`src/rtl/scr_ram_arbiter.sv`:
```
// Screen RAM arbiter: renderer has absolute priority,
// host accesses are buffered one-deep and issued in idle cycles.
module scr_ram_arbiter #(
  parameter int ADDR_W   = 13,
  parameter int DATA_W   = 8,
  parameter int MAX_WAIT = 1023,
  parameter int WAIT_W   = 10
) (
  input  logic              clk,
  input  logic              rst_n,
  input  logic              ren_req,
  input  logic [ADDR_W-1:0] ren_addr,
  output logic              ren_valid,
  output logic [DATA_W-1:0] ren_data,
  input  logic              host_req,
  output logic              host_ready,
  input  logic              host_we,
  input  logic [ADDR_W-1:0] host_addr,
  input  logic [DATA_W-1:0] host_wdata,
  output logic              host_rvalid,
  output logic [DATA_W-1:0] host_rdata,
  output logic              host_done,
  output logic              host_starved,
  input  logic              starve_clr,
  output logic [ADDR_W-1:0] ram_addr,
  output logic              ram_we,
  output logic [DATA_W-1:0] ram_wdata,
  input  logic [DATA_W-1:0] ram_rdata
);

  localparam logic [WAIT_W-1:0] MaxW = WAIT_W'(MAX_WAIT);

  logic              pend_valid_q;
  logic              pend_we_q;
  logic [ADDR_W-1:0] pend_addr_q;
  logic [DATA_W-1:0] pend_wdata_q;
  logic              ren_valid_q;
  logic              done_q;
  logic              rd_q;
  logic              rvalid_q;
  logic [DATA_W-1:0] rdata_q;
  logic [WAIT_W-1:0] wait_q;
  logic [WAIT_W-1:0] wait_d;
  logic              starved_q;
  logic              starved_d;
  logic              grant_host;
  logic              accept;

  // A buffered access is never issued while reset is asserted.
  assign grant_host = rst_n & ~ren_req & pend_valid_q;
  assign accept     = host_req & ~pend_valid_q;

  assign host_ready   = ~pend_valid_q;
  assign ram_addr     = grant_host ? pend_addr_q : ren_addr;
  assign ram_we       = grant_host & pend_we_q;
  assign ram_wdata    = pend_wdata_q;
  assign ren_valid    = ren_valid_q;
  assign ren_data     = ram_rdata;
  assign host_rvalid  = rvalid_q;
  assign host_rdata   = rdata_q;
  assign host_done    = done_q;
  assign host_starved = starved_q;

  // Saturating wait counter and sticky starvation flag.
  always_comb begin
    wait_d    = wait_q;
    starved_d = starved_q;
    if (grant_host) begin
      wait_d = '0;
    end else if (pend_valid_q && ren_req &&
                 wait_q != MaxW) begin
      wait_d = wait_q + 1'b1;
    end
    if (starve_clr) begin
      starved_d = 1'b0;
    end
    if (wait_d == MaxW && wait_q != MaxW) begin
      starved_d = 1'b1;
    end
  end

  // Pending host buffer: load on accept, empty on issue.
  always_ff @(posedge clk) begin
    if (!rst_n) begin
      pend_valid_q <= 1'b0;
      pend_we_q    <= 1'b0;
      pend_addr_q  <= '0;
      pend_wdata_q <= '0;
    end else if (accept) begin
      pend_valid_q <= 1'b1;
      pend_we_q    <= host_we;
      pend_addr_q  <= host_addr;
      pend_wdata_q <= host_wdata;
    end else if (grant_host) begin
      pend_valid_q <= 1'b0;
    end
  end

  // Response pipeline for renderer and host reads.
  always_ff @(posedge clk) begin
    if (!rst_n) begin
      ren_valid_q <= 1'b0;
      done_q      <= 1'b0;
      rd_q        <= 1'b0;
      rvalid_q    <= 1'b0;
      rdata_q     <= '0;
    end else begin
      ren_valid_q <= ren_req;
      done_q      <= grant_host;
      rd_q        <= grant_host & ~pend_we_q;
      rvalid_q    <= rd_q;
      if (rd_q) begin
        rdata_q <= ram_rdata;
      end
    end
  end

  // Watchdog state registers.
  always_ff @(posedge clk) begin
    if (!rst_n) begin
      wait_q    <= '0;
      starved_q <= 1'b0;
    end else begin
      wait_q    <= wait_d;
      starved_q <= starved_d;
    end
  end

endmodule

```
`config.mk`:
```
export PLATFORM = asap7
export DESIGN_NAME = scr_ram_arbiter
export DESIGN_NICKNAME = d
export VERILOG_FILES = /design/src/rtl/scr_ram_arbiter.sv
export SDC_FILE = /design/constraint.sdc
export NUM_CORES = 1
export LEC_CHECK = 0
export ABC_AREA = 1
export BUFFER_PORTS_ARGS = -buffer_cell BUFx2_ASAP7_75t_R
export CAP_MARGIN = 0
export CORE_MARGIN = 1.5
export CORE_UTILIZATION = 50
export CORNER = BC
export CTS_CLUSTER_DIAMETER = 15
export CTS_CLUSTER_SIZE = 8
export DETAILED_ROUTE_END_ITERATION = 7
export PLACE_DENSITY = 0.79
export SYNTH_ARGS = -nofsm -noshare
export SYNTH_HDL_FRONTEND = slang
export SYNTH_SLANG_ARGS = --single-unit
export TNS_END_PERCENT = 10
```
`constraint.sdc`:
```
# times in ps, capacitances in fF
create_clock -name clk -period 260 [get_ports clk]
set_input_delay 13 -clock clk [delete_from_list [all_inputs] [get_ports clk]]
set_output_delay 13 -clock clk [all_outputs]
set_load 0.5 [all_outputs]
```
# Word level (Yosys, flattened, before mapping)
# Cells that the tools add are included.
[totals] reg_bits=46 latchBits=0 mem_bits_rw=0 rom_bits=0 in_bits=48 out_inout_bits=43 word_cells=34 n_memories=0
[classes] addsub=1 n_mul=0 div_mod_pow=0 order_cmp=0 n_eq_ne=2 n_shift=0 n_mux=7 bitwise_logic=8 n_reduce_logical=5
[op_table] op="2-to-1 mux 10 bit" count=2
[op_table] op="2-to-1 mux 13 bit" count=1
[op_table] op="adder 10 x 1 -> 10 bit, second input constant" count=1
[op_table] op="equality test 10 bit, second input constant" count=1
[op_table] op="!= test 10 bit, second input constant" count=1
[op_table] op="AND 1 bit" count=5
[op_table] op="2-to-1 mux 1 bit" count=4
[op_table] op="nonzero test 2 bit" count=2
[op_table] op="logical AND 1 bit" count=3
[op_table] op="inverter 1 bit" count=3

# Depth between registers and ports, before layout
# Gate-level depths: netlist of run 1.
[depth] ltp_word=7 ltp_mapped=12 depth_no_buf=12

# Worst setup path before layout of run 1
# Ideal clock, no wire load.
[synth_timing] kind="flip-flop to flip-flop" startpoint="register wait_q[5]" endpoint="register starved_q (netlist: host_starved)" setup_time_ps=15.3 arrival_time_ps=203.0 required_time_ps=244.7 slack_ps=41.7 stages_incl_launch_ff=13 n_path_buf=0 period_less_slack_ps=218.3 cell_sequence="DFFHQNx1 > NOR2x2 > NAND2x2 > NOR2x2 > AOI21x1 > INVx2 > NAND2x1 > NAND2x1 > NOR2x1 > NAND3x1 > OAI21x1 > NOR2x1 > NOR2x2"
[synth_via] elab_chain_cells=7 elab_cells_between_ends=9 classes_between="1 x add/sub; 2 x eq/ne; 3 x mux; 3 x reduce/logical"
[synth_lines] item="from (decl)" line_no="42" text="logic [WAIT_W-1:0] wait_q;"
[synth_lines] item="from (signal assigned)" line_no="124" text="wait_q <= wait_d;"
[synth_lines] item="parallel branches: the longest is 5 deep, another holds adder 10 x 1 -> 10 bit"
[synth_lines] item="logical AND 1 bit (*)" line_no="77" text="if (wait_d == MaxW && wait_q != MaxW) begin"
[synth_lines] item="2-to-1 mux 1 bit or nonzero test 2 bit (tied branches)"
[synth_lines] item="to (signal assigned)" line_no="125" text="starved_q <= starved_d;"
[synth_lines] item="to (decl)" line_no="44" text="logic starved_q;"
# Mark *: on every way between the ends.
# A chain may end at the register's enable or synchronous reset.

# Final worst setup path of run 1
# Ends and elaborated chain as after synthesis.

==> results.sh, run 1 <==
export IMPL_outcome="finished clean"
export IMPL_drive_gt1_share_pct=45.4
export IMPL_drt_iter0_markers=81
export IMPL_drc=0
export IMPL_cts_buffer_depth=2
export IMPL_vias_per_cell=5.59
export IMPL_p_per_area_nw_per_um2=11800
export IMPL_final_antenna_net_count=0
export IMPL_seqCellArea_um2=13.4
export IMPL_clk_latency_ps=40
export IMPL_power_leakage_nw=26.1
export IMPL_rsz0062_at_grt="false"
export IMPL_dp_hpwl_um=565
export IMPL_synth_seq_cells=46
export IMPL_ir_drop_uv=3750
export IMPL_pre_cts_ws_ps=31.6
export IMPL_synth_warnings=1
export IMPL_whs_ps=2.21
export IMPL_clk_pin_slew_ps=30
export IMPL_globalplace_congestion=0.561
export IMPL_clock_sinks=46
export IMPL_io_pins=91
export IMPL_regToRegEndpoint="host_starved"
export IMPL_wl_um=678
export IMPL_dr_pass1_iters=3
export IMPL_grt_usage_pct=6.35
export IMPL_synth_avg_cell_area_um2=0.115
export IMPL_yosys_top_cells_count="INVx1 (73), DFFHQNx1 (46), NAND2x1 (44), OA211x2 (31), BUFx2 (19)"
export IMPL_hold_depth=5
export IMPL_cts_tree="done"
export IMPL_clockRootBuffer="BUFx2"
export IMPL_cts_max_level=2
export IMPL_hold_class="in2reg"
export IMPL_worst_slew_pin_slew_ps=101
export IMPL_synth_top_area_share_pct=37.5
export IMPL_finalMaxSlewViolations=0
export IMPL_cap_violations=0
export IMPL_synth_nets=358
export IMPL_yosysUniqueCellTypes=23
export IMPL_setup_tns_final_ps=0
export IMPL_skew_ps=3.36
export IMPL_finalSetupViolations=0
export IMPL_die_area_um2=131
export IMPL_startpoint="wait_q[5]"
export IMPL_r2r_start="wait_q[5]"
export IMPL_slew_headroom_pct=68.3
export IMPL_numCtsBuffers=5
export IMPL_cp_endpoint="host_starved"
export IMPL_clock_fmax_ghz=4.43
export IMPL_r2r_slack_ps=34
export IMPL_grt_max_degree=36
export IMPL_portBuffers=90
export IMPL_synth_area_leaders="DFFHQNx1 (37%), NAND2x1 (11%), OA211x2 (10%), INVx1 (8.9%), AND2x2 (4.4%)"
export IMPL_grt_pass1_wl_um=1120
export IMPL_netlist_instances=310
export IMPL_chipWidth_um=11.5
export IMPL_area_growth_pct=24.4
export IMPL_crit_path_start_kind="flip-flop"
export IMPL_rows=30
export IMPL_synth_flop_cell="DFFHQNx1"
export IMPL_hold_violations=0
export IMPL_ys_seq_area_share_pct=37.5
export IMPL_initial_core_util_pct=52.5
export IMPL_period_share_pct=86.9
export IMPL_fin_crit_ps=226
export IMPL_core_area_um2=68.2
export IMPL_grt_pass1_vias=2565
export IMPL_critPathKind="reg2reg"
export IMPL_end_kind="flip-flop"
export IMPL_post_drt_wl_per_cell_um=1.46
export IMPL_num_antenna_cells=0
export IMPL_synthMostInstantiatedCell="INVx1"
export IMPL_yosysTopAreaCell="DFFHQNx1"
export IMPL_nNetsFinal=450
export IMPL_die_height_um=11.5
export IMPL_async_flop_share_pct=0
export IMPL_vias=2587
export IMPL_grt_overflow_total=0
export IMPL_timing_final_ws_setup_ps=34.1
export IMPL_n_fill_cell=376
export IMPL_cp_data_required_time_ps=295
export IMPL_multi_input_area_um2=17.4
export IMPL_synthesis_area_um2=35.8
export IMPL_arrival_ps=261
export IMPL_postCtsSetupBuffers=0
export IMPL_crit_fanout=6
export IMPL_r2r_cells=12
[how the worst min path moves through the flow]
stage | end | startpoint | slack, ps
floorplan | ren_valid | ren_req | 15
finish | host_starved | starve_clr | 2
CTS | pend_addr_q[6] | host_addr[6] | 2
global route | pend_addr_q[9] | host_addr[9] | 1
global placement | ren_valid | ren_req | 30
detailed placement | ren_valid | ren_req | 30
[sequential cells by signal, indices dropped and copies added (netlist names)]
name,flops
rd_q,1
ram_wdata,8
host_done,1
host_starved,1
wait_q,10
host_rdata,8
ren_valid,1
host_rvalid,1
pend_valid_q,1
pend_we_q,1
pend_addr_q,13
[per-layer routing]
| metal | vias to the layer above | routed length (um) | global-route usage [%] |
|---|---|---|---|
| M4 | 62 | 76 | 3.86 |
| M1 | 1123 | - | - |
| M5 | 0 | 51 | 3.05 |
| M3 | 144 | 323 | 12.7 |
| M6 | 0 | 0 | 0 |
| M2 | 1258 | 225 | 11.5 |
| M7 | - | 0 | 0 |
[layout make-up]
type                            instances  share of cell area (%)
Inverter                               76                    7.56
Clock buffer                            8                    1.60
Timing Repair Buffer                  106                    17.6
Sequential cell                        46                    30.1
Tap cell                               60                    3.93
Multi-Input combinational cell        167                    39.1
[layout by cell type, fill, tap and decap left out, drive strengths merged]
cell type,netlist,layout
AOI21,6,6
OA21,1,1
NAND2,49,49
AND3,4,4
DFFHQN,46,46
OA211,31,31
NAND3,1,1
AND2,18,18
INV,76,76
OAI21,7,7
OR4,3,3
AOI211,1,1
XOR2,2,2
NOR3,4,4
AO21,15,15
BUF,21,114
NOR2,25,25
[critical path, stage by stage, from the launching register on]
cell and delay, ps:
DFFHQNx1 59, NOR2x2 20, NAND2x2 17, NOR2x2 11, AOI21x1 25, INVx2 12
NAND2x1 11, NAND2x1 11, NOR2x1 11, NAND3x1 12, OAI21x1 14, NAND2x2 9
NOR2x2 8
[through the flow]
step	instances	power, W	util [%]	area (um2)
after detailed placement	444	0.000396	63.1	43.0
final	463	0.000527	65.3	44.5
after CTS	463	0.000530	65.3	44.5
after global routing	463	0.000542	65.3	44.5
after global placement	444	0.000395	63.1	43.0
after floorplan	310	0.000362	-	35.8
[cell families (layout without fill, tap and decap cells)]
logic type,count (synthesis),after routing,share of synthesized area (%)
simple gates,104,104,29.0
flops,46,46,37.5
compound gates,61,61,18.8
xor+xnor,2,2,0.896
buf+inv,97,190,13.8
[report_power, final]
part | internal, W | switching, W | leakage, nW
Sequential | 0.000282 | 0.00000666 | 7.47
Clock | 0.0000538 | 0.0000846 | 0.478
Combinational | 0.0000545 | 0.0000453 | 18.1
Total | 0.000391 | 0.000137 | 26.1
[what timing repair did]
action,CTS,global route
setup endpoints to repair,0,0
resized for setup,0,0
hold buffers,11,0
hold endpoints to repair,10,0
(Power assumes the default switching activity.)
==> inputs of run 2 (changes only) <==
CORE_UTILIZATION = 45   (was 50)
PLACE_DENSITY = 0.73   (was 0.79)
==> results.sh, run 2 (same netlist as run 1, synthesis figures left out) <==
export IMPL_grt_pass1_vias=2624
export IMPL_critical_path_max_stage_delay_ps=52
export IMPL_clk_pin_slew_ps=31
export IMPL_dr_wl_m3_um=340
export IMPL_globalplace_congestion=0.556
export IMPL_drive_gt1_share_pct=45.3
export IMPL_cts_max_level=2
export IMPL_portBuffers=90
export IMPL_area_growth_pct=24.7
export IMPL_finalSetupViolations=0
export IMPL_reg_top3="pend_addr_q x13, wait_q x10"
export IMPL_initial_core_util_pct=46.8
export IMPL_worstHoldStart="host_addr[3]"
export IMPL_clock_fmax_ghz=4.34
export IMPL_final_cell_mix="BUFx2 (107), INVx1 (73), DFFHQNx1 (46)"
export IMPL_internal_power_w=0.000403
export IMPL_critPathKind="reg2out"
export IMPL_timing_final_ws_setup_ps=29.5
export IMPL_hold_class="in2reg"
export IMPL_skew_ps=3.39
export IMPL_finalMaxSlewViolations=0
export IMPL_comb_power_share_pct=18.4
export IMPL_rsz0062_at_grt="false"
export IMPL_clk_latency_ps=40
export IMPL_top_register="pend_addr_q"
export IMPL_grt_pass1_wl_um=1130
export IMPL_r2r_slack_ps=33
export IMPL_arrival_ps=218
export IMPL_end_kind="output port"
export IMPL_io_pins=91
export IMPL_pre_cts_ws_ps=30.9
export IMPL_wl_m4_um=71
export IMPL_crit_fanout=14
export IMPL_grt_usage_pct=6.19
export IMPL_slew_headroom_pct=67.3
export IMPL_regToRegEndpoint="host_starved"
export IMPL_numCtsBuffers=5
export IMPL_period_share_pct=88.7
export IMPL_cpMostUsedCell="INVx1"
export IMPL_nNetsFinal=449
export IMPL_largest_reg_flops=13
export IMPL_chipWidth_um=11.9
export IMPL_wl_um=698
export IMPL_crit_path_top_delay_cell="DFFHQNx1"
export IMPL_fin_crit_ps=231
export IMPL_holdPathEnd="pend_addr_q[3]"
export IMPL_r2r_start="wait_q[0]"
export IMPL_dp_hpwl_um=566
export IMPL_clock_sinks=46
export IMPL_p_seq_share_pct=53.5
export IMPL_ir_drop_uv=3030
export IMPL_die_height_um=11.9
export IMPL_crit_path_start_kind="flip-flop"
export IMPL_rows=32
export IMPL_final_antenna_net_count=0
export IMPL_dr_pass1_iters=3
export IMPL_drc=0
export IMPL_grt_max_degree=36
export IMPL_hold_depth=4
export IMPL_startpoint="pend_valid_q"
export IMPL_outcome="finished clean"
export IMPL_vias=2600
export IMPL_cts_resized=0
export IMPL_grt_overflow_total=0
export IMPL_core_area_um2=76.5
export IMPL_die_area_um2=142
export IMPL_post_drt_wl_per_cell_um=1.50
export IMPL_vias_per_cell=5.58
export IMPL_worst_slew_pin_slew_ps=105
export IMPL_r2r_cells=12
export IMPL_power_leakage_nw=26.0
export IMPL_path_cells="INVx1 > AND3x1 > INVx1 > BUFx3 > AO21x1 > BUFx2"
export IMPL_hold_violations=0
export IMPL_p_clk_share_pct=28.1
export IMPL_cp_data_required_time_ps=247
export IMPL_p_switching_w=0.000138
export IMPL_drt_iter0_markers=64
export IMPL_final_common_cell="BUFx2"
export IMPL_clockRootBuffer="BUFx2"
export IMPL_swShare_pct=25.4
export IMPL_p_per_area_nw_per_um2=12100
export IMPL_finalPower_w=0.000541
export IMPL_setup_tns_final_ps=0
export IMPL_cts_tree="done"
export IMPL_wl_m2_um=231
export IMPL_cts_buffer_depth=2
export IMPL_cap_violations=0
export IMPL_num_antenna_cells=0
-- run 2: cell count changes in the layout (fill, tap and decap cells not counted), sizes merged --
| cell | before | now |
|---|---|---|
| BUF | 114 | 113 |
-- run 2: area by class of cell --
class                           instances  area [um2]
Fill cell                             423        31.9
Multi-Input combinational cell        167        17.4
Sequential cell                        46        13.4
Timing Repair Buffer                  105        7.77
Inverter                               76        3.37
Tap cell                               64        1.87
Clock buffer                            8       0.787
-- run 2: what timing repair did --
action	in CTS	in global routing
setup buffers	0	0
hold endpoints to repair	10	0
hold buffers	11	0
-- run 2: metrics by stage --
step / util, % / area (um2) / cells / hold WS (ps)
2_1_floorplan: - / 35.8 / 310 / 15.2
6_report: 58.3 / 44.6 / 466 / 1.81
3_3_place_gp: 56.3 / 43.1 / 447 / 30.2
4_1_cts: 58.3 / 44.6 / 466 / 1.56
5_1_grt: 58.3 / 44.6 / 466 / 0.00239
3_5_place_dp: 56.3 / 43.1 / 447 / 30.4
-- run 2: worst max-delay path by stage --
stage / end / depth (start not counted)
after floorplan: host_starved / 12
after global placement: host_starved / 12
after detailed placement: host_starved / 12
after CTS: ram_addr[5] / 6
after global routing: ram_addr[9] / 6
final: ram_addr[9] / 6
-- run 2: metal layers --
| metal | GRT usage (%) | part of all wire, % | vias up |
|---|---|---|---|
| M2 | 11.5 | 33 | 1283 |
| M7 | 0 | 0 | - |
| M1 | - | - | 1121 |
| M4 | 3.54 | 10 | 63 |
| M3 | 12.8 | 49 | 133 |
| M5 | 2.28 | 7.6 | 0 |
| M6 | 0 | 0 | 0 |
-- run 2: critical path, delay by kind of cell (launching register included) --
family | cells | cell delay (ps)
flip-flops | 1 | 52
AND/OR/NAND/NOR | 1 | 23
AO/OA/AOI/OAI | 1 | 18
buffers and inverters | 4 | 82
-- run 2: power groups by stage --
stage          registers [W]  clock network, W   logic, W
2_1_floorplan       0.000298                 0  0.0000638
3_3_place_gp        0.000299                 0  0.0000961
3_5_place_dp        0.000299                 0  0.0000968
4_1_cts             0.000289          0.000153   0.000101
5_1_grt             0.000290          0.000161   0.000106
6_report            0.000289          0.000152  0.0000996
==> inputs of run 3 (changes only) <==
--- a/config.mk
+++ b/config.mk
@@ -8,5 +8,5 @@
 export ABC_AREA = 1
 export BUFFER_PORTS_ARGS = -buffer_cell BUFx2_ASAP7_75t_R
-export CAP_MARGIN = 0
+export CAP_MARGIN = 20
 export CORE_MARGIN = 1.5
 export CORE_UTILIZATION = 45
@@ -15,5 +15,5 @@
 export CTS_CLUSTER_SIZE = 8
 export DETAILED_ROUTE_END_ITERATION = 7
-export PLACE_DENSITY = 0.73
+export PLACE_DENSITY = 0.75
 export SYNTH_ARGS = -nofsm -noshare
 export SYNTH_HDL_FRONTEND = slang
==> constraint.sdc (replaced) <==
# times in ps, capacitances in fF
create_clock -name clk -period 200 [get_ports clk]
set_input_delay 30 -clock clk [delete_from_list [all_inputs] [get_ports clk]]
set_output_delay 30 -clock clk [all_outputs]
set_load 0.5 [all_outputs]
==> results.sh, run 3 (same netlist as run 1, synthesis figures left out) <==
export IMPL_vias_per_cell=5.50
export IMPL_seqCellArea_um2=13.4
export IMPL_hold_class="in2reg"
export IMPL_reg_top3="pend_addr_q x13, wait_q x10"
export IMPL_p_seq_share_pct=55.5
export IMPL_crit_path_start_kind="flip-flop"
export IMPL_drive_gt1_share_pct=49.5
export IMPL_largest_reg_flops=13
export IMPL_cp_data_required_time_ps=232
export IMPL_final_antenna_net_count=0
export IMPL_arrival_ps=243
export IMPL_fin_util_pct=62.1
export IMPL_multi_input_area_um2=17.5
export IMPL_nNetsFinal=477
export IMPL_core_area_um2=76.5
export IMPL_area_growth_pct=32.7
export IMPL_clockRootBuffer="BUFx2"
export IMPL_crit_path_top_delay_cell="DFFHQNx1"
export IMPL_clock_fmax_ghz=4.74
export IMPL_dp_hpwl_um=600
export IMPL_rsz0062_at_grt="true"
export IMPL_comb_power_share_pct=20.7
export IMPL_internal_power_w=0.000495
export IMPL_clk_latency_ps=41
export IMPL_initial_core_util_pct=46.8
export IMPL_drt_iter0_markers=33
export IMPL_cts_max_level=2
export IMPL_ir_drop_uv=3960
export IMPL_fin_crit_ps=211
export IMPL_critical_path_max_stage_delay_ps=42
export IMPL_top_register="pend_addr_q"
export IMPL_grt_usage_pct=6.47
export IMPL_whs_ps=6.94
export IMPL_wl_m4_um=77
export IMPL_die_area_um2=142
export IMPL_drc=0
export IMPL_portBuffers=90
export IMPL_path_cells="BUFx3 > BUFx6f > NOR2x2 > INVx3 > AOI21x1 > BUFx6f > AO21x1 > NAND2x1 > NOR2x2 > NAND2x2 > OAI21x1 > NOR2x1 > NOR2x2"
export IMPL_r2r_cells=13
export IMPL_numCtsBuffers=5
export IMPL_post_drt_wl_per_cell_um=1.45
export IMPL_outcome="finished with violations"
export IMPL_wl_m2_um=248
export IMPL_clk_pin_slew_ps=31
export IMPL_wl_um=714
export IMPL_clock_sinks=46
export IMPL_vias=2717
export IMPL_num_antenna_cells=0
export IMPL_finalMaxSlewViolations=0
export IMPL_n_fill_cell=444
export IMPL_final_cell_mix="BUFx2 (97), INVx1 (72), DFFHQNx1 (45)"
export IMPL_crit_fanout=4
export IMPL_grt_max_degree=36
export IMPL_p_per_area_nw_per_um2=14200
export IMPL_cts_buffer_depth=2
export IMPL_crit_family="simple AND/OR/NAND/NOR gates"
export IMPL_dr_pass1_iters=3
export IMPL_grt_pass1_vias=2775
export IMPL_slew_headroom_pct=67.1
export IMPL_worstSetupPathDepth=13
export IMPL_skew_ps=3.89
export IMPL_period_share_pct=106
export IMPL_critPathKind="reg2reg"
export IMPL_violations="negative setup slack"
export IMPL_swShare_pct=26.7
export IMPL_power_leakage_nw=30.9
export IMPL_finalSetupViolations=14
export IMPL_grt_overflow_total=0
export IMPL_io_pins=91
export IMPL_finalPower_w=0.000676
export IMPL_p_switching_w=0.000181
export IMPL_cap_violations=0
export IMPL_final_common_cell="BUFx2"
export IMPL_cts_tree="done"
export IMPL_rows=32
export IMPL_p_clk_share_pct=23.8
export IMPL_grt_pass1_wl_um=1200
export IMPL_cpMostUsedCell="NOR2x2"
export IMPL_path_buf_inv=4
export IMPL_dr_wl_m3_um=333
export IMPL_worst_slew_pin_slew_ps=105
export IMPL_chipWidth_um=11.9
export IMPL_hold_violations=0
export IMPL_timing_final_ws_setup_ps=-11.0
export IMPL_die_height_um=11.9
export IMPL_end_kind="flip-flop"
export IMPL_hold_depth=2
export IMPL_globalplace_congestion=0.567
## run 3: changes by cell type in the layout (fill, tap and decap cells not counted), moves of 2 or more
cell,before,now
BUFx2,107,97
BUFx3,3,35
INVx3,0,2
BUFx6f,1,8
## run 3: through the flow
stage | std cells | instance area [um2] | setup slack, ps | setup TNS (ps)
after global routing | 494 | 47.5 | -19.3 | -229
after global placement | 479 | 46.2 | -6.61 | -6.61
after CTS | 494 | 47.5 | -8.70 | -109
final | 494 | 47.5 | -11.0 | -132
after floorplan | 310 | 35.8 | -13.2 | -13.2
after detailed placement | 479 | 46.2 | -12.6 | -12.6
## run 3: cell type report
| class | count | area share (%) |
|---|---|---|
| multi-input cells | 167 | 36.7 |
| well taps | 64 | 3.93 |
| clock buffers | 7 | 1.07 |
| flip-flops and latches | 46 | 28.3 |
| clock inverters | 1 | 0.153 |
| repair buffers | 133 | 22.7 |
| inverters | 76 | 7.15 |
## run 3: repair_timing
action / 4_1_cts / 5_1_grt
gates resized for setup: 4 / 1
hold buffers: 0 / 0
gates cloned: 0 / 0
endpoints found under the setup margin: 15 / 15
setup buffers: 7 / 0
pin swaps: 11 / 3
## run 3: path summary, 6_finish.rpt
kind,startpoint,endpoint,slack (ps)
setup / recovery,pend_valid_q,host_starved,-11
hold / removal,ram_rdata[2],host_rdata[2],7
hold reg to reg,pend_we_q,rd_q,40
setup reg to reg,pend_valid_q,host_starved,-11
## run 3: per-layer routing
metal / vias up / track usage [%] / share of wire, %
M7: - / 0 / 0
M6: 0 / 0 / 0
M5: 0 / 2.73 / 7.6
M4: 62 / 3.48 / 11
M3: 145 / 12.9 / 47
M2: 1333 / 12.6 / 35
M1: 1177 / - / -
## run 3: power by group through the flow
stage	clock network, W	logic (W)	registers (W)
global route	0.000172	0.000148	0.000376
detailed placement	0	0.000137	0.000388
floorplan	0	0.0000829	0.000387
global placement	0	0.000136	0.000388
CTS	0.000163	0.000142	0.000375
finish	0.000161	0.000140	0.000375
